Note: the PDK is modified. The flow below ran on ASAP7 with modified .lib files, in which the cells' delays, pin capacitances and power were randomly rescaled. The results are therefore not those of the original ASAP7. The other PDK files (.lef, .gds, wire RC) are unchanged.

## src/rtl/fifo_rd_ctrl.sv

```systemverilog
`timescale 1ns/1ps
`default_nettype none
// +--------------------------------------------------------------------------+
// | fifo_rd_ctrl : async FIFO read side, Gray sync + FWFT 2-entry out queue  |
// | Revision     : 1.0                                                       |
// +--------------------------------------------------------------------------+
module fifo_rd_ctrl #(
  parameter int DATA_WIDTH = 8,
  parameter int ADDR_WIDTH = 3
) (
  input  logic                  rclk,
  input  logic                  rrst_n,
  input  logic [ADDR_WIDTH:0]   wptr_gray,
  input  logic [DATA_WIDTH-1:0] mem_rd_data,
  output logic [ADDR_WIDTH-1:0] raddr,
  output logic [ADDR_WIDTH:0]   rptr_gray,
  output logic                  rempty,
  output logic                  rd_valid,
  output logic [DATA_WIDTH-1:0] rd_data,
  input  logic                  rd_ready,
  output logic [ADDR_WIDTH+1:0] rd_level
);

  localparam int PW = ADDR_WIDTH + 1;
  localparam int LW = ADDR_WIDTH + 2;

  logic [PW-1:0]         rq1;
  logic [PW-1:0]         rq2_wptr;
  logic [PW-1:0]         rbin;
  logic [PW-1:0]         rbin_next;
  logic [PW-1:0]         rgray_next;
  logic [PW-1:0]         wbin_sync;
  logic [PW-1:0]         mem_words;
  logic [LW-1:0]         level_next;
  logic                  inflight;
  logic                  capture;
  logic                  pop;
  logic                  fetch;
  logic [1:0]            count;
  logic [1:0]            count_next;
  logic [2:0]            committed;
  logic [DATA_WIDTH-1:0] q1;

  function automatic logic [PW-1:0] gray2bin(input logic [PW-1:0] g);
    logic [PW-1:0] b;
    b[PW-1] = g[PW-1];
    for (int i = PW - 2; i >= 0; i--) begin
      b[i] = b[i+1] ^ g[i];
    end
    return b;
  endfunction

  // Two-flop synchronizer; nothing else samples the raw write pointer.
  always_ff @(posedge rclk or negedge rrst_n) begin
    if (!rrst_n) begin
      rq1      <= '0;
      rq2_wptr <= '0;
    end else begin
      rq1      <= wptr_gray;
      rq2_wptr <= rq1;
    end
  end

  assign pop       = rd_valid & rd_ready;
  assign capture   = inflight;
  // Words already owed to the queue after this cycle's pop; never exceed two.
  assign committed = {1'b0, count} + {2'b00, inflight} - {2'b00, pop};
  assign fetch     = ~rempty & (committed < 3'd2);

  assign rbin_next  = rbin + {{(PW-1){1'b0}}, fetch};
  assign rgray_next = rbin_next ^ (rbin_next >> 1);
  assign raddr      = rbin[ADDR_WIDTH-1:0];

  always_comb begin
    count_next = count;
    case ({capture, pop})
      2'b10:   count_next = count + 2'd1;
      2'b01:   count_next = count - 2'd1;
      default: count_next = count;
    endcase
  end

  assign wbin_sync  = gray2bin(rq2_wptr);
  assign mem_words  = wbin_sync - rbin_next;
  assign level_next = {1'b0, mem_words}
                    + {{(LW-1){1'b0}}, fetch}
                    + {{(LW-2){1'b0}}, count_next};

  always_ff @(posedge rclk or negedge rrst_n) begin
    if (!rrst_n) begin
      rbin      <= '0;
      rptr_gray <= '0;
      rempty    <= 1'b1;
      inflight  <= 1'b0;
      rd_level  <= '0;
    end else begin
      rbin      <= rbin_next;
      rptr_gray <= rgray_next;
      rempty    <= (rgray_next == rq2_wptr);
      inflight  <= fetch;
      rd_level  <= level_next;
    end
  end

  // rd_data is the queue head; q1 holds the second word when count is two.
  always_ff @(posedge rclk or negedge rrst_n) begin
    if (!rrst_n) begin
      count    <= 2'd0;
      rd_valid <= 1'b0;
      rd_data  <= '0;
      q1       <= '0;
    end else begin
      count    <= count_next;
      rd_valid <= (count_next != 2'd0);
      case ({capture, pop})
        2'b10: begin
          if (count == 2'd0) rd_data <= mem_rd_data;
          else               q1      <= mem_rd_data;
        end
        2'b01: rd_data <= q1;
        2'b11: begin
          if (count == 2'd1) begin
            rd_data <= mem_rd_data;
          end else begin
            rd_data <= q1;
            q1      <= mem_rd_data;
          end
        end
        default: ;
      endcase
    end
  end

  a_no_overflow : assert property (@(posedge rclk) disable iff (!rrst_n)
    !(capture && !pop && (count == 2'd2)));

  a_committed_bound : assert property (@(posedge rclk) disable iff (!rrst_n)
    (({1'b0, count} + {2'b00, inflight}) <= 3'd2));

endmodule
`default_nettype wire
```

## config.mk

```make
export PLATFORM = asap7
export DESIGN_NAME = fifo_rd_ctrl
export DESIGN_NICKNAME = d
export VERILOG_FILES = /design/src/rtl/fifo_rd_ctrl.sv
export SDC_FILE = /design/constraint.sdc
export NUM_CORES = 1
export LEC_CHECK = 0
export BC_NLDM_LIB_FILES = /design/modified/asap7sc7p5t_AO_RVT_FF_nldm_211120.lib /design/modified/asap7sc7p5t_INVBUF_RVT_FF_nldm_220122.lib /design/modified/asap7sc7p5t_OA_RVT_FF_nldm_211120.lib /design/modified/asap7sc7p5t_SIMPLE_RVT_FF_nldm_211120.lib /design/modified/asap7sc7p5t_SEQ_RVT_FF_nldm_220123.lib
export BUFFER_PORTS_ARGS = -buffer_cell BUFx2_ASAP7_75t_R
export CORE_MARGIN = 1
export CORE_UTILIZATION = 50
export CORNER = BC
export DETAILED_ROUTE_END_ITERATION = 10
export PLACE_DENSITY = 0.8
export SYNTH_ARGS = -nofsm -noshare
export SYNTH_HDL_FRONTEND = slang
export SYNTH_SLANG_ARGS = --single-unit
```

## constraint.sdc

```tcl
# times in ps, capacitances in fF
create_clock -name rclk -period 480 [get_ports rclk]
set_clock_uncertainty 5 [all_clocks]
set_input_delay 72 -clock rclk [delete_from_list [all_inputs] [get_ports rclk]]
set_output_delay 72 -clock rclk [all_outputs]
set_load 2 [all_outputs]
```

## asap7_excerpts/config.mk

```make
# From asap7/config.mk (excerpt)
# The design's config.mk overrides what is set with ?=.
export DONT_USE_CELLS          = *x1p*_ASAP7* *xp*_ASAP7*
export DONT_USE_CELLS          += SDF* ICG*
export MIN_ROUTING_LAYER       ?= M2
export MIN_CLK_ROUTING_LAYER   ?= M4
export MAX_ROUTING_LAYER       ?= M7
```

## asap7_excerpts/tech.lef

```lef
# From asap7/lef/asap7_tech_1x_201209.lef (excerpt)
LAYER M2
  TYPE ROUTING ;
  DIRECTION HORIZONTAL ;
  WIDTH 0.018 ;
  PITCH 0.045 0.036 ;
END M2
LAYER M3
  TYPE ROUTING ;
  DIRECTION VERTICAL ;
  PITCH 0.036 ;
  WIDTH 0.018 ;
END M3
LAYER M4
  TYPE ROUTING ;
  DIRECTION HORIZONTAL ;
  PITCH 0.048 ;
  WIDTH 0.024 ;
END M4
LAYER M5
  TYPE ROUTING ;
  DIRECTION VERTICAL ;
  PITCH 0.048 ;
  WIDTH 0.024 ;
END M5
LAYER M6
  TYPE ROUTING ;
  DIRECTION HORIZONTAL ;
  PITCH 0.064 ;
  WIDTH 0.032 ;
END M6
LAYER M7
  TYPE ROUTING ;
  DIRECTION VERTICAL ;
  PITCH 0.064 ;
  WIDTH 0.032 ;
  TYPE ROUTING ;
  DIRECTION VERTICAL ;
END M7
# From asap7/lef/asap7sc7p5t_28_R_1x_220121a.lef (excerpt)
SITE asap7sc7p5t
  CLASS CORE ;
  SIZE 0.054 BY 0.270 ;
END asap7sc7p5t
```

## asap7_excerpts/setRC.tcl

```tcl
# From asap7/setRC.tcl (excerpt)
# Resistance in kohm and capacitance in fF, per um of wire. Final timing uses extracted values instead.
set_layer_rc -layer M2 -resistance 4.62311E-02 -capacitance 1.84542E-01
set_layer_rc -layer M3 -resistance 3.63251E-02 -capacitance 1.53955E-01
set_layer_rc -layer M4 -resistance 2.03083E-02 -capacitance 1.89434E-01
set_layer_rc -layer M5 -resistance 1.93005E-02 -capacitance 1.71593E-01
set_layer_rc -layer M6 -resistance 1.18619E-02 -capacitance 1.76146E-01
set_layer_rc -layer M7 -resistance 1.25311E-02 -capacitance 1.47030E-01
set_wire_rc -signal -resistance 3.23151E-02 -capacitance 1.73323E-01
set_wire_rc -clock -resistance 5.13971E-02 -capacitance 1.44549E-01
```

## asap7_excerpts/modified/cells.lib

```liberty
/* modified .lib: these are not the original PDK's values */
/* Excerpt of the modified library that the flow read. Cells: for some kinds of gate, the type with
   the most instances after synthesis of the first run. Some cells of the worst setup path after
   synthesis of the first run are included. Delay tables are given for some arcs of that path, cut
   to the rows and columns near its slews and loads. Of an arc's conditions, only those that set its
   delay on the path are kept. The other tables are samples, cut to their first index points. Units
   and nominal conditions, the same in each file, are given once. Other cells, attributes and tables
   are omitted. */
/* /design/modified/asap7sc7p5t_AO_RVT_FF_nldm_211120.lib (modified) */
library (asap7sc7p5t_AO_RVT_FF_nldm_211120) {
  delay_model : table_lookup;
  capacitive_load_unit (1,ff);
  leakage_power_unit : "1pW";
  time_unit : "1ps";
  voltage_unit : "1V";
  nom_voltage : 0.77;
  lu_table_template (delay_template_7x7_x1) {
    variable_1 : input_net_transition;
    variable_2 : total_output_net_capacitance;
  }
  cell (AO21x1_ASAP7_75t_R) {
    area : 0.08748;
    leakage_power () {
      value : 54.9501;
    }
    pin (Y) {
      direction : output;
      function : "(A1 * A2) + (B)";
    }
    pin (A1) {
      direction : input;
      capacitance : 0.76261;
    }
    pin (A2) {
      direction : input;
      capacitance : 0.780033;
    }
    pin (B) {
      direction : input;
      capacitance : 0.780389;
    }
  }
  cell (AO21x2_ASAP7_75t_R) {
    area : 0.10206;
    pin (Y) {
      direction : output;
      function : "(A1 * A2) + (B)";
      timing () {
        related_pin : "A2";
        timing_sense : positive_unate;
        timing_type : combinational;
        cell_rise (delay_template_7x7_x1) {
          index_1 ("10, 20");
          index_2 ("1.44, 2.88, 5.76");
          values ( \
            "16.7415, 19.2601, 23.6828", \
            "19.3697, 21.9151, 26.3176" \
          );
        }
      }
    }
    pin (A1) {
      direction : input;
      capacitance : 0.762151;
    }
    pin (A2) {
      direction : input;
      capacitance : 0.781736;
    }
    pin (B) {
      direction : input;
      capacitance : 0.782048;
    }
  }
}
/* /design/modified/asap7sc7p5t_INVBUF_RVT_FF_nldm_220122.lib (modified) */
library (asap7sc7p5t_INVBUF_RVT_FF_nldm_211120) {
  lu_table_template (delay_template_7x7_x1) {
    variable_1 : input_net_transition;
    variable_2 : total_output_net_capacitance;
  }
  cell (BUFx2_ASAP7_75t_R) {
    area : 0.0729;
    leakage_power () {
      value : 60.0152;
    }
    pin (Y) {
      direction : output;
      function : "A";
    }
    pin (A) {
      direction : input;
      capacitance : 0.703991;
    }
  }
  cell (BUFx6f_ASAP7_75t_R) {
    area : 0.1458;
    pin (Y) {
      direction : output;
      function : "A";
      timing () {
        related_pin : "A";
        timing_sense : positive_unate;
        timing_type : combinational;
        cell_fall (delay_template_7x7_x1) {
          index_1 ("10, 20");
          index_2 ("2.88, 5.76, 11.52");
          values ( \
            "16.84, 18.88, 22.3587", \
            "20.7152, 22.7867, 26.2017" \
          );
        }
      }
    }
    pin (A) {
      direction : input;
      capacitance : 1.62646;
    }
  }
  cell (INVx1_ASAP7_75t_R) {
    area : 0.04374;
    leakage_power () {
      value : 47.2935;
    }
    pin (Y) {
      direction : output;
      function : "!A";
      timing () {
        related_pin : "A";
        timing_sense : negative_unate;
        timing_type : combinational;
        cell_fall (delay_template_7x7_x1) {
          index_1 ("5, 10");
          index_2 ("0.72, 1.44, 2.88");
          values ( \
            "5.25679, 7.14424, 10.8969", \
            "6.61968, 8.88912, 12.7341" \
          );
        }
      }
    }
    pin (A) {
      direction : input;
      capacitance : 0.957202;
    }
  }
}
/* /design/modified/asap7sc7p5t_OA_RVT_FF_nldm_211120.lib (modified) */
library (asap7sc7p5t_OA_RVT_FF_nldm_211120) {
  lu_table_template (delay_template_7x7_x1) {
    variable_1 : input_net_transition;
    variable_2 : total_output_net_capacitance;
  }
  cell (OA21x2_ASAP7_75t_R) {
    area : 0.10206;
    leakage_power () {
      value : 99.4501;
    }
    pin (Y) {
      direction : output;
      function : "(A1 * B) + (A2 * B)";
      timing () {
        related_pin : "A1";
        timing_sense : positive_unate;
        timing_type : combinational;
        cell_rise (delay_template_7x7_x1) {
          index_1 ("5, 10");
          index_2 ("1.44, 2.88, 5.76");
          values ( \
            "15.9379, 18.5166, 22.9338", \
            "17.4271, 20.0065, 24.4202" \
          );
        }
      }
    }
    pin (A1) {
      direction : input;
      capacitance : 0.599806;
    }
    pin (A2) {
      direction : input;
      capacitance : 0.629035;
    }
    pin (B) {
      direction : input;
      capacitance : 0.617231;
    }
  }
}
/* /design/modified/asap7sc7p5t_SIMPLE_RVT_FF_nldm_211120.lib (modified) */
library (asap7sc7p5t_SIMPLE_RVT_FF_nldm_250407) {
  lu_table_template (delay_template_7x7) {
    variable_1 : input_net_transition;
    variable_2 : total_output_net_capacitance;
  }
  power_lut_template (power_template_7x7) {
    variable_1 : input_transition_time;
    variable_2 : total_output_net_capacitance;
  }
  cell (AND2x2_ASAP7_75t_R) {
    area : 0.08748;
    cell_leakage_power : 63.0588;
    leakage_power () {
      value : 63.0588;
    }
    pin (Y) {
      direction : output;
      function : "(A * B)";
      timing () {
        related_pin : "B";
        timing_sense : positive_unate;
        timing_type : combinational;
        cell_rise (delay_template_7x7) {
          index_1 ("20, 40, 80");
          index_2 ("1.44, 2.88");
          values ( \
            "18.1138, 20.538", \
            "21.534, 24.0072", \
            "25.9834, 28.5019" \
          );
        }
      }
    }
    pin (A) {
      direction : input;
      capacitance : 0.672977;
    }
    pin (B) {
      direction : input;
      capacitance : 0.686643;
    }
  }
  cell (FAx1_ASAP7_75t_R) {
    area : 0.20412;
    cell_leakage_power : 110.527;
    leakage_power () {
      value : 110.527;
    }
    pin (CON) {
      direction : output;
      function : "(!A * !B) + (!A * !CI) + (!B * !CI)";
      timing () {
        related_pin : "B";
        timing_sense : negative_unate;
        timing_type : combinational;
        when : "(A * !CI)";
        cell_fall (delay_template_7x7) {
          index_1 ("80, 160, 320");
          index_2 ("1.44, 2.88, 5.76");
          values ( \
            "51.8922, 66.8289, 91.3846", \
            "65.3476, 85.0162, 117.097", \
            "82.3196, 107.586, 149.405" \
          );
        }
      }
    }
    pin (SN) {
      direction : output;
      function : "(A * B * !CI) + (A * !B * CI) + (!A * B * CI) + (!A * !B * !CI)";
    }
    pin (A) {
      direction : input;
      capacitance : 2.18631;
    }
    pin (B) {
      direction : input;
      capacitance : 2.39892;
    }
    pin (CI) {
      direction : input;
      capacitance : 1.76688;
    }
  }
  cell (NAND2x1_ASAP7_75t_R) {
    area : 0.08748;
    cell_leakage_power : 72.2926;
    leakage_power () {
      value : 72.2926;
    }
    pin (Y) {
      direction : output;
      function : "(!A) + (!B)";
      timing () {
        related_pin : "B";
        timing_sense : negative_unate;
        timing_type : combinational;
        cell_fall (delay_template_7x7) {
          index_1 ("5, 10");
          index_2 ("1.44, 2.88");
          values ( \
            "7.99766, 11.5758", \
            "9.73669, 13.3903" \
          );
        }
      }
    }
    pin (A) {
      direction : input;
      capacitance : 1.54294;
    }
    pin (B) {
      direction : input;
      capacitance : 1.54519;
    }
  }
  cell (NOR2x1_ASAP7_75t_R) {
    area : 0.08748;
    cell_leakage_power : 55.9649;
    leakage_power () {
      value : 55.9649;
    }
    pin (Y) {
      direction : output;
      function : "(!A * !B)";
      timing () {
        related_pin : "A";
        timing_sense : negative_unate;
        timing_type : combinational;
        cell_rise (delay_template_7x7) {
          index_1 ("5, 10");
          index_2 ("0.72, 1.44");
          values ( \
            "12.15, 15.5328", \
            "14.3325, 17.8232" \
          );
        }
      }
      internal_power () {
        related_pin : "B";
        rise_power (power_template_7x7) {
          index_1 ("5, 10, 20");
          index_2 ("0.72, 1.44");
          values ( \
            "0.60026, 0.614132", \
            "0.584837, 0.596341", \
            "0.582112, 0.587949" \
          );
        }
      }
    }
    pin (A) {
      direction : input;
      capacitance : 1.42717;
    }
    pin (B) {
      direction : input;
      capacitance : 1.44649;
    }
  }
  cell (OR2x2_ASAP7_75t_R) {
    area : 0.08748;
    cell_leakage_power : 143.111;
    leakage_power () {
      value : 143.111;
    }
    pin (Y) {
      direction : output;
      function : "(A) + (B)";
    }
    pin (A) {
      direction : input;
      capacitance : 0.568378;
    }
    pin (B) {
      direction : input;
      capacitance : 0.566322;
    }
  }
  cell (OR3x1_ASAP7_75t_R) {
    area : 0.08748;
    pin (Y) {
      direction : output;
      function : "(A) + (B) + (C)";
      timing () {
        related_pin : "A";
        timing_sense : positive_unate;
        timing_type : combinational;
        cell_fall (delay_template_7x7) {
          index_1 ("10, 20");
          index_2 ("1.44, 2.88, 5.76");
          values ( \
            "30.4996, 36.463, 46.8094", \
            "34.4844, 40.4481, 50.7989" \
          );
        }
      }
    }
    pin (A) {
      direction : input;
      capacitance : 0.647158;
    }
    pin (B) {
      direction : input;
      capacitance : 0.607055;
    }
    pin (C) {
      direction : input;
      capacitance : 0.639805;
    }
  }
  cell (TIEHIx1_ASAP7_75t_R) {
    area : 0.04374;
    cell_leakage_power : 0.605392;
    leakage_power () {
      value : 0.605392;
    }
    pin (H) {
      direction : output;
      function : "1";
    }
  }
  cell (XNOR2x1_ASAP7_75t_R) {
    area : 0.17496;
    pin (Y) {
      direction : output;
      function : "(A * B) + (!A * !B)";
      timing () {
        related_pin : "A";
        timing_sense : positive_unate;
        timing_type : combinational;
        when : "B";
        cell_rise (delay_template_7x7) {
          index_1 ("20, 40");
          index_2 ("0.72, 1.44");
          values ( \
            "26.7338, 28.8319", \
            "32.1429, 34.2623" \
          );
        }
      }
    }
    pin (A) {
      direction : input;
      capacitance : 1.83253;
    }
    pin (B) {
      direction : input;
      capacitance : 1.85217;
    }
  }
  cell (XNOR2x2_ASAP7_75t_R) {
    area : 0.16038;
    cell_leakage_power : 134.298;
    leakage_power () {
      value : 134.298;
    }
    pin (Y) {
      direction : output;
      function : "(A * B) + (!A * !B)";
      internal_power () {
        related_pin : "B";
        rise_power (power_template_7x7) {
          index_1 ("5, 10");
          index_2 ("1.44, 2.88");
          values ( \
            "1.17876, 1.19736", \
            "1.1675, 1.18499" \
          );
        }
      }
    }
    pin (A) {
      direction : input;
      capacitance : 1.17964;
    }
    pin (B) {
      direction : input;
      capacitance : 1.10563;
    }
  }
}
/* /design/modified/asap7sc7p5t_SEQ_RVT_FF_nldm_220123.lib (modified) */
library (asap7sc7p5t_SEQ_RVT_FF_nldm_220123) {
  lu_table_template (delay_template_7x7) {
    variable_1 : input_net_transition;
    variable_2 : total_output_net_capacitance;
  }
  power_lut_template (passive_power_template_7x1) {
    variable_1 : input_transition_time;
  }
  cell (DFFASRHQNx1_ASAP7_75t_R) {
    area : 0.37908;
    leakage_power () {
      value : 204.018;
    }
    pin (QN) {
      direction : output;
      function : "IQN";
      timing () {
        related_pin : "CLK";
        timing_sense : non_unate;
        timing_type : rising_edge;
        cell_rise (delay_template_7x7) {
          index_1 ("5, 10");
          index_2 ("1.44, 2.88, 5.76");
          values ( \
            "42.9043, 49.0837, 59.3424", \
            "44.5211, 50.7034, 60.96" \
          );
        }
      }
    }
    pin (CLK) {
      direction : input;
      capacitance : 0.553467;
      internal_power () {
        when : "(!D * !RESETN * !SETN * !QN)";
        rise_power (passive_power_template_7x1) {
          index_1 ("5, 10, 20");
          values ( \
            "0.331155, 0.326363, 0.321722" \
          );
        }
      }
    }
    pin (D) {
      direction : input;
      capacitance : 0.685772;
    }
    pin (RESETN) {
      direction : input;
      capacitance : 0.8832;
    }
    pin (SETN) {
      direction : input;
      capacitance : 1.28091;
    }
    ff (IQN,IQNN) {
      clear : "!SETN";
      clocked_on : "CLK";
      next_state : "!D";
      preset : "!RESETN";
    }
  }
}
```

# results with the modified .lib
**Cells and area after synthesis of the first run, for the excerpt's cell types**

Cells by type:

| library cell | count | total area (µm²) |
|---|---|---|
| DFFASRHQNx1 | 41 | 15.542 |
| INVx1 | 38 | 1.662 |
| NOR2x1 | 27 | 2.362 |
| AO21x1 | 26 | 2.274 |
| XNOR2x2 | 16 | 2.566 |
| NAND2x1 | 9 | 0.787 |
| BUFx2 | 5 | 0.364 |
| FAx1 | 4 | 0.816 |
| AND2x2 | 3 | 0.262 |
| OR2x2 | 3 | 0.262 |
| XNOR2x1 | 2 | 0.350 |
| BUFx6f | 2 | 0.292 |
| OA21x2 | 2 | 0.204 |
| OR3x1 | 2 | 0.175 |
| AO21x2 | 1 | 0.102 |
| TIEHIx1 | 1 | 0.044 |
| types not in the excerpt (12) | 19 | 2.377 |
| total | 201 | 30.443 |

**Worst setup path after synthesis of the first run, arc by arc**

No wires, ideal clock.

- Path type: reg-to-reg
- Launch clock arrival: 0.0 ps

Arcs:

| library cell | arc | edge in and out | input slew (ps) | output load (fF) | cell delay (ps) |
|---|---|---|---|---|---|
| DFFASRHQNx1 | CLK -> QN | rise -> rise | 0.0 | 1.63 | 42.1 |
| BUFx6f | A -> Y | rise -> rise | 20.8 | 7.86 | 22.9 |
| AO21x2 | A2 -> Y | rise -> rise | 14.6 | 1.54 | 18.1 |
| NAND2x1 | B -> Y | rise -> fall | 9.7 | 2.24 | 11.7 |
| OR3x1 | A -> Y | fall -> fall | 18.5 | 1.62 | 34.6 |
| BUFx6f | A -> Y | fall -> fall | 18.3 | 6.46 | 22.5 |
| OR2x2 | B -> Y | fall -> fall | 11.6 | 2.15 | 27.2 |
| NAND2x1 | B -> Y | fall -> rise | 14.3 | 1.79 | 14.8 |
| AND2x2 | B -> Y | rise -> rise | 27.1 | 1.64 | 19.7 |
| INVx1 | A -> Y | rise -> fall | 9.2 | 1.77 | 9.5 |
| FAx1 | CI -> SN | fall -> rise | 12.2 | 2.40 | 79.9 |
| FAx1 | B -> CON | rise -> fall | 89.4 | 3.26 | 72.3 |
| NAND2x1 | B -> Y | fall -> rise | 91.9 | 1.78 | 31.8 |
| XNOR2x1 | A -> Y | rise -> rise | 36.7 | 0.69 | 31.1 |

- Data arrival time: 438.2 ps
- Data required time: 457.4 ps
- Path slack: 19.1 ps

# results with the modified .lib
==> results.txt, run 1 <==
Worst slew pin tran - 177 ps
Die X - 9.80 um
Ys async rst share - 100%
Max H-tree Level - 2
PnR worst setup slack - 25.8 ps
WL final - 447 um
Vias in the first global route - 1808
Crit path depth - 13
Drt first pass iters - 2
Syn-to-layout area delta - 20.7%
Worst path required time - 512 ps
Top_reg_cell synth - DFFASRHQNx1
Port Buf Inserts - 36
Crit path from - count[1]
DRC - 0
Outcome - finished, final reports clean
Top delay family on crit path - simple AND/OR/NAND/NOR gates
Final design utilization - 62.5%
R2R depth - 13
Clock slew at reported path FFs - 35 ps
Global Route Usage Sum - 6.23%
Fillers - 314
Post-Synthesis Cells - 201
Reg2reg setup slack - 26 ps
Dpl hpwl - 340 um
Leak - 15.7 nW
Number of max-cap violations - 0
Worst reg2reg path endpoint - rd_level[3]
Initial Util - 51.8%
Antenna diode instance count - 0
Num rows - 28
Core area - 58.8 um^2
RSZ-0062 raised after global routing - no
Worst min path class - in -> reg
Final hold violation count - 0
Pwr dens - 26100 nW/um^2
DRT antenna net count - 0
Final worst path period share - 94.6%
Clock Tree Root - BUFx2
Endpoint class of the critical path - register
Drt initial violations - 33
Maximum VDD drop - 4.71 mV
Largest net degree at the start of global routing - 42
Layout Cells excl Fill - 337
CP max stage cell - FAx1
Clock Latency Late Sink - 52 ps
WP data arrival - 486 ps
Post-cts sizing count - 0
Cts bufs inserted - 5
Startpoint Class - register
Tmin final - 454 ps
Clock buffer depth - 2
Total negative slack - 0 ps
WL per Instance - 1.33 um
Max frequency - 2.20 GHz
Final number of max-transition violations - 0
Design area - 36.8 um^2
Post-synth cell types - 28
WS Path Type - reg -> reg
Clock sink count - 41
Seq cells post-synth - 41
Critical path buffer and inverter count - 3
Synthesized cell area - 30.4 um^2
CTS tree - done
DIE AREA - 96.1 um^2
Crit-path max cell delay - 75 ps
Ports - 37
Dpl ws - -21.2 ps
Via count - 1831
Proportion of layout cells with a drive suffix above 1 - 28.5%
Remaining global-route overflow - 0
Fin nets - 300
Finish-stage setup viols - 0
Post-synthesis sequential area ratio - 51.1%
Hold_buf cts - 0
Cells along the critical path - AO21x2 -> NAND2x1 -> OR3x1 -> OR2x2 -> NAND2x1 -> AND2x2 -> INVx1 -> FAx1 -> INVx1 -> FAx1 -> INVx1 -> NAND2x1 -> XNOR2x1
Worst setup path end - rd_level[3]
Worst R2R Start - count[1]
Dpl cells - 329
Yosys warning count - 1
Normalized max-slew margin - 44.6%
Post-DP Area - 36.1 um^2
Final RePlAce weighted congestion - 0.519
Avg Inst Size Synth - 0.151 um^2
First-pass GRT wire length - 772 um
DIE HEIGHT - 9.80 um
CP Max Fanout - 7
DR vias/cell - 5.43
## worst min-delay path by stage
stage | slack, ps | end | from | cells past startpoint
2_1_floorplan | 30 | rq2_wptr[0] | rq1[0] | 1
3_3_place_gp | 30 | rq2_wptr[0] | rq1[0] | 1
3_5_place_dp | 30 | rq2_wptr[1] | rq1[1] | 1
4_1_cts | 10 | rq1[3] | wptr_gray[3] | 1
5_1_grt | 8 | rq1[2] | wptr_gray[2] | 1
6_report | 11 | rq1[2] | wptr_gray[2] | 1
## kinds of logic (layout without fill, tap and decap cells)
family	count (synthesis)	after routing	share of synthesized area, %
and+or+nand+nor	51	51	14.9
buffers and inverters	46	86	7.81
DFF	41	41	51.1
AOI/OAI and AO/OA	36	36	11.7
xor gates and xnor gates	22	22	11.7
adders and majority gates	4	4	2.68
other	1	41	0.144
## cell usage in the layout (no fill, tap or decap)
master,n
OA31x2,1
XOR2x2,4
AND2x2,3
BUFx2,42
AO21x1,26
AO32x1,1
OR4x2,1
OR4x1,1
BUFx8,1
AOI21x1,2
BUFx3,4
DFFASRHQNx1,41
AO221x1,2
NAND2x1,9
OR2x2,3
OR3x1,2
INVx1,38
TIEHIx1,41
AND5x1,1
NOR2x1,27
XNOR2x2,16
XNOR2x1,2
FAx1,4
OA21x2,2
AO21x2,1
INVx2,1
AND4x1,1
AND3x1,3
OA211x2,1
## routing by layer
layer / global-route usage [%] / vias to the layer above / part of all wire, % / wire length [um]
M7: 0 / - / 0 / 0
M6: 0 / 0 / 0 / 0
M5: 2.79 / 0 / 5.8 / 26
M4: 2.47 / 31 / 8.7 / 39
M3: 12.5 / 88 / 49 / 217
M2: 12.8 / 991 / 36 / 163
M1: - / 721 / - / -
## synth_stat cells, types with 2 or more instances
cell / n / area (um^2)
AND2x2: 3 / 0.262
AND3x1: 3 / 0.262
AO21x1: 26 / 2.27
AO221x1: 2 / 0.292
AOI21x1: 2 / 0.233
BUFx2: 5 / 0.365
BUFx6f: 2 / 0.292
DFFASRHQNx1: 41 / 15.5
FAx1: 4 / 0.816
INVx1: 38 / 1.66
NAND2x1: 9 / 0.787
NOR2x1: 27 / 2.36
OA21x2: 2 / 0.204
OR2x2: 3 / 0.262
OR3x1: 2 / 0.175
XNOR2x1: 2 / 0.350
XNOR2x2: 16 / 2.57
XOR2x2: 4 / 0.642
## report_power, final
part	total, W	switching, W	internal, W
clock	0.0000761	0.0000424	0.0000337
sequential	0.000269	0.0000582	0.000211
combinational	0.000614	0.000280	0.000334
## metrics by stage
step / hold WS, ps / power [W]
finish: 11.2 / 0.000960
global route: 8.20 / 0.000995
CTS: 10.2 / 0.000950
detailed placement: 30.3 / 0.000877
global placement: 29.9 / 0.000868
floorplan: 29.8 / 0.000790
## cell type report
cell class / count / area [um^2] / area share [%]
flip-flops and latches: 41 / 15.5 / 42.3
tie cells: 41 / 1.79 / 4.88
well taps: 56 / 1.63 / 4.44
clock buffers: 7 / 0.612 / 1.67
inverters: 39 / 1.72 / 4.68
multi-input cells: 113 / 12.5 / 34.0
repair buffers: 40 / 2.97 / 8.09
## repair_timing
action / in CTS / in global routing
setup buffers: 0 / 1
setup endpoints to repair: 2 / 1
cloned: 0 / 0
pin swaps: 1 / 1
## state kept, by name, summed over array words and instances (netlist names)
signal and count:
rd_data 8, capture 1, rempty 1, rq1 4, rptr_gray 3, count 2, q1 8, rbin 4
rd_level 5, rd_valid 1, rq2_wptr 4
Power figures use the tool's default switching activity.
==> inputs of run 2 (changes only) <==
- SETUP_SLACK_MARGIN: not set -> 30.0
# results with the modified .lib
==> run 2 against run 1 <==
  * First-iteration DRC count grew 73%
  * Critical path depth down 5
  * Register-to-register slack improved by 17 ps
  * Via count increased by 5.2%
  * Count of clock-buffer cells in the layout unchanged
  * Maximum frequency increased by 3.9%
  * Combinational power is 5.7% higher
  * Sequential power down 1%
  * Die area unchanged
==> results.txt, run 2 (synthesis gave the netlist of run 1 again) <==
Port Buf Inserts - 36
PnR worst setup slack - 42.9 ps
Vias in the first global route - 1774
Biggest regs - q1 x8, rd_data x8, rd_level x5
Endpoint class of the critical path - register
Clock Tree Root - BUFx2
Drt initial violations - 57
First-pass GRT wire length - 755 um
Core area - 58.8 um^2
Leak - 16.4 nW
Multi-input logic area - 12.5 um^2
Final RePlAce weighted congestion - 0.515
Fin nets - 312
DIE HEIGHT - 9.80 um
Clock buffer depth - 2
Final number of max-transition violations - 0
Post-DP Area - 36.0 um^2
Worst slew pin tran - 178 ps
Most frequent cells in the layout - 42 x BUFx2, 41 x DFFASRHQNx1, 41 x TIEHIx1
Number of max-cap violations - 0
Normalized max-slew margin - 44.5%
Critical path buffer and inverter count - 1
Clock sink count - 41
Max frequency - 2.29 GHz
Total negative slack - 0 ps
Cts bufs inserted - 5
Dpl hpwl - 328 um
Layout Cells excl Fill - 350
Maximum VDD drop - 4.66 mV
DRT antenna net count - 0
Via count - 1926
Antenna diode instance count - 0
Drt first pass iters - 4
Worst path required time - 515 ps
Initial Util - 51.8%
Fillers - 322
WP data arrival - 472 ps
Outcome - finished, final reports clean
Pwr dens - 26200 nW/um^2
DR vias/cell - 5.50
WHS Endpoint - rq1[3]
Cells along the critical path - XOR2x2 -> XNOR2x2 -> XNOR2x2 -> NAND2x1 -> FAx1 -> FAx1 -> BUFx3 -> XNOR2x2
Crit-path max cell delay - 92 ps
Storage cell area - 15.5 um^2
Largest net degree at the start of global routing - 42
Die X - 9.80 um
RSZ-0062 raised after global routing - yes
DRC - 0
Finish-stage setup viols - 0
Reg2reg setup slack - 43 ps
CP max stage cell - FAx1
WL per Instance - 1.29 um
Global Route Usage Sum - 6.01%
Num rows - 28
CTS tree - done
Max H-tree Level - 2
CP Max Fanout - 4
Syn-to-layout area delta - 24.4%
Dpl ws - -9.60 ps
Ports - 37
Commonest non-fill, non-tap cell in the layout - BUFx2
Proportion of layout cells with a drive suffix above 1 - 32.0%
R2R depth - 8
Worst reg2reg path endpoint - rd_level[2]
Design area - 37.9 um^2
Top delay family on crit path - XOR/XNOR gates
Clock Latency Late Sink - 54 ps
Final hold violation count - 0
Min-Delay Startpoint - wptr_gray[3]
Final worst path period share - 91.1%
WS Path Type - reg -> reg
WL final - 453 um
CP dominant cell by count - XNOR2x2
WHS - 10.1 ps
Tmin final - 437 ps
Dpl cells - 328
Hold path cells - 1
Clock slew at reported path FFs - 37 ps
Worst R2R Start - rq2_wptr[3]
Remaining global-route overflow - 0
DIE AREA - 96.1 um^2
Hold_buf cts - 0
Worst min path class - in -> reg
Startpoint Class - register
[run 2: changes by cell type in the layout (fill, tap and decap cells not counted)]
| cell | previous run | this run |
|---|---|---|
| BUFx3 | 4 | 16 |
| INVx2 | 1 | 2 |
| OR3x1 | 2 | 1 |
| OR3x2 | 0 | 1 |
[run 2: worst max path at each step]
stage                  endpoint  slack [ps]  cells after the start        start
floorplan           rd_level[3]          34                     15      capture
global placement    rd_level[3]           6                     13     rd_ready
detailed placement  rd_level[2]         -10                     10     rd_ready
CTS                 rd_level[3]          35                     11  rq2_wptr[2]
global route        rd_level[2]          25                      8  rq2_wptr[3]
finish              rd_level[2]          43                      8  rq2_wptr[3]
[run 2: cell type report]
cell class / instances / area share [%]
sequential: 41 / 41.0
clock buffer: 7 / 1.62
inverter: 39 / 4.54
clock inverter: 1 / 0.154
timing repair buffer: 52 / 10.6
tap: 56 / 4.31
multi-input combinational: 113 / 33.0
tie: 41 / 4.73
[run 2: through the flow]
stage | utilization, % | total power, W
3_3_place_gp | 61.2 | 0.000857
5_1_grt | 64.4 | 0.00103
2_1_floorplan | - | 0.000790
4_1_cts | 63.1 | 0.000983
3_5_place_dp | 61.2 | 0.000864
6_report | 64.4 | 0.000993
[run 2: where the power goes]
group / switching [W] / internal (W)
logic: 0.000292 / 0.000357
clock network: 0.0000450 / 0.0000345
registers: 0.0000540 / 0.000211
[run 2: timing repair]
item	CTS	global route
pin swaps	3	8
setup buffers	5	9
endpoints found under the setup margin	4	2
gates resized for setup	0	1
[run 2: routing by layer]
layer,vias up,wire length (um),GRT usage [%]
M1,746,-,-
M2,1066,172,12.5
M3,88,225,12.0
M4,26,36,2.72
M5,0,19,2.18
M6,0,0,0
M7,-,0,0
==> inputs of run 3 (changes only) <==
- BUFFER_PORTS_ARGS: -buffer_cell BUFx2_ASAP7_75t_R -> not set
- DONT_BUFFER_PORTS: not set -> 1
- PLACE_DENSITY: 0.8 -> 0.75
# results with the modified .lib
==> run 3 against run 2 <==
  * Via count down 11%
  * Routed wire length down 2.9%
  * Setup slack gained 2.5 ps
  * Non-clock buffer count decreased by 38
  * Sequential cell count is the same
  * Worst hold slack worse by 0.96 ps
  * Power is 6.3% lower
  * Maximum frequency rose by 0.58%
  * Global-route usage grew 0.12 points
  * Clock power is essentially flat
==> results.txt, run 3 (synthesis gave the netlist of run 1 again) <==
Outcome - finished, final reports clean
Syn-to-layout area delta - 15.6%
Final number of max-transition violations - 0
Drt initial violations - 34
Worst min path class - in -> reg
Pwr dens - 26400 nW/um^2
Maximum VDD drop - 4.74 mV
Number of max-cap violations - 0
DRT antenna net count - 0
Remaining global-route overflow - 0
Clock Latency Late Sink - 54 ps
Num rows - 28
DIE HEIGHT - 9.80 um
WP data arrival - 468 ps
WS Path Type - reg -> reg
CP dominant cell by count - NAND2x1
CTS tree - done
Normalized max-slew margin - 45.2%
First-pass GRT wire length - 757 um
Core area - 58.8 um^2
Worst path required time - 513 ps
Proportion of layout cells with a drive suffix above 1 - 22.3%
Clock buffer depth - 2
Final hold violation count - 0
CP Max Fanout - 5
Clock Tree Root - BUFx2
Clock sink count - 41
RSZ-0062 raised after global routing - no
Worst slew pin tran - 175 ps
Crit-path max cell delay - 77 ps
Global Route Usage Sum - 6.13%
Clock slew at reported path FFs - 36 ps
Endpoint class of the critical path - register
DRC - 0
Via count - 1715
WL per Instance - 1.41 um
Port Buf Inserts - 0
Initial Util - 51.8%
Largest net degree at the start of global routing - 42
Final design utilization - 59.8%
Final RePlAce weighted congestion - 0.519
Startpoint Class - register
Drt first pass iters - 4
Cts bufs inserted - 5
Tmin final - 435 ps
Dpl hpwl - 318 um
Max frequency - 2.30 GHz
Leak - 15.1 nW
CP max stage cell - FAx1
Max H-tree Level - 2
Die X - 9.80 um
Final worst path period share - 90.5%
DR vias/cell - 5.50
WL final - 440 um
Biggest regs - q1 x8, rd_data x8, rd_level x5
Vias in the first global route - 1670
Ports - 37
Fin nets - 274
Most frequent cells in the layout - 41 x DFFASRHQNx1, 41 x TIEHIx1, 38 x INVx1
Cells along the critical path - AO21x2 -> NAND2x1 -> OR3x2 -> OR2x2 -> NAND2x1 -> AND2x2 -> INVx1 -> FAx1 -> FAx1 -> BUFx3 -> NAND2x1 -> XNOR2x1
Total negative slack - 0 ps
Finish-stage setup viols - 0
DIE AREA - 96.1 um^2
Antenna diode instance count - 0
-- run 3: final timing paths --
kind	startpoint	end	slack [ps]	cells after the start
max in group asynchronous	rrst_n	rempty	356	1
max	count[0]	rd_level[3]	45	12
min	mem_rd_data[4]	q1[4]	9	1
max reg2reg	count[0]	rd_level[3]	45	12
min reg2reg	rq1[2]	rq2_wptr[2]	30	1
min in group asynchronous	rrst_n	rq1[3]	46	1
-- run 3: per-layer routing --
layer  GRT usage, %  up-vias  part of all wire (%)  wire length [um]
M1                -      668                     -                 -
M6                0        0                     0                 0
M3             12.0       76                    50               218
M7                0        -                     0                 0
M5             2.84        0                   6.1                27
M4             2.89       33                   9.1                40
M2             12.4      938                    35               154
-- run 3: layout make-up --
cell class,instances,area [um^2]
clock inverters,1,0.0583
well taps,56,1.63
tie cells,41,1.79
clock buffers,7,0.612
inverters,39,1.72
repair buffers,14,1.15
flip-flops and latches,41,15.5
multi-input cells,113,12.7
fillers,323,23.6
-- run 3: through the flow --
| stage | total power, W | area, um^2 | hold slack (ps) | setup WS (ps) | cells |
|---|---|---|---|---|---|
| after floorplan | 0.000790 | 32.2 | 29.8 | 34.1 | 241 |
| after CTS | 0.000919 | 34.6 | 8.05 | 32.0 | 308 |
| after global placement | 0.000802 | 33.3 | 29.9 | 12.5 | 291 |
| after global routing | 0.000964 | 35.2 | 5.20 | 30.3 | 312 |
| final | 0.000930 | 35.2 | 9.17 | 45.4 | 312 |
| after detailed placement | 0.000807 | 33.3 | 30.3 | 5.06 | 291 |
-- run 3: timing repair --
item                                   in CTS  in global routing
cloned                                      0                  0
gates resized for setup                     0                  2
pin swaps                                   3                  9
hold buffers                                5                  0
setup endpoints to repair                   4                  3
setup buffers                               4                  4
endpoints found under the hold margin      45                  0
-- run 3: worst max-delay path: cells and delay by family, from the launching register on --
| family | cells | cell delay, ps |
|---|---|---|
| simple gates | 6 | 147 |
| fa+ha+maj | 2 | 115 |
| flops | 1 | 60 |
| buf+inv | 2 | 42 |
| xor+xnor | 1 | 27 |
| compound gates | 1 | 23 |
-- run 3: report_power, final --
part	internal (W)	total, W	leakage, nW	switching, W
clock	0.0000345	0.0000792	0.332	0.0000447
sequential	0.000211	0.000265	5.13	0.0000545
combinational	0.000308	0.000586	9.68	0.000278
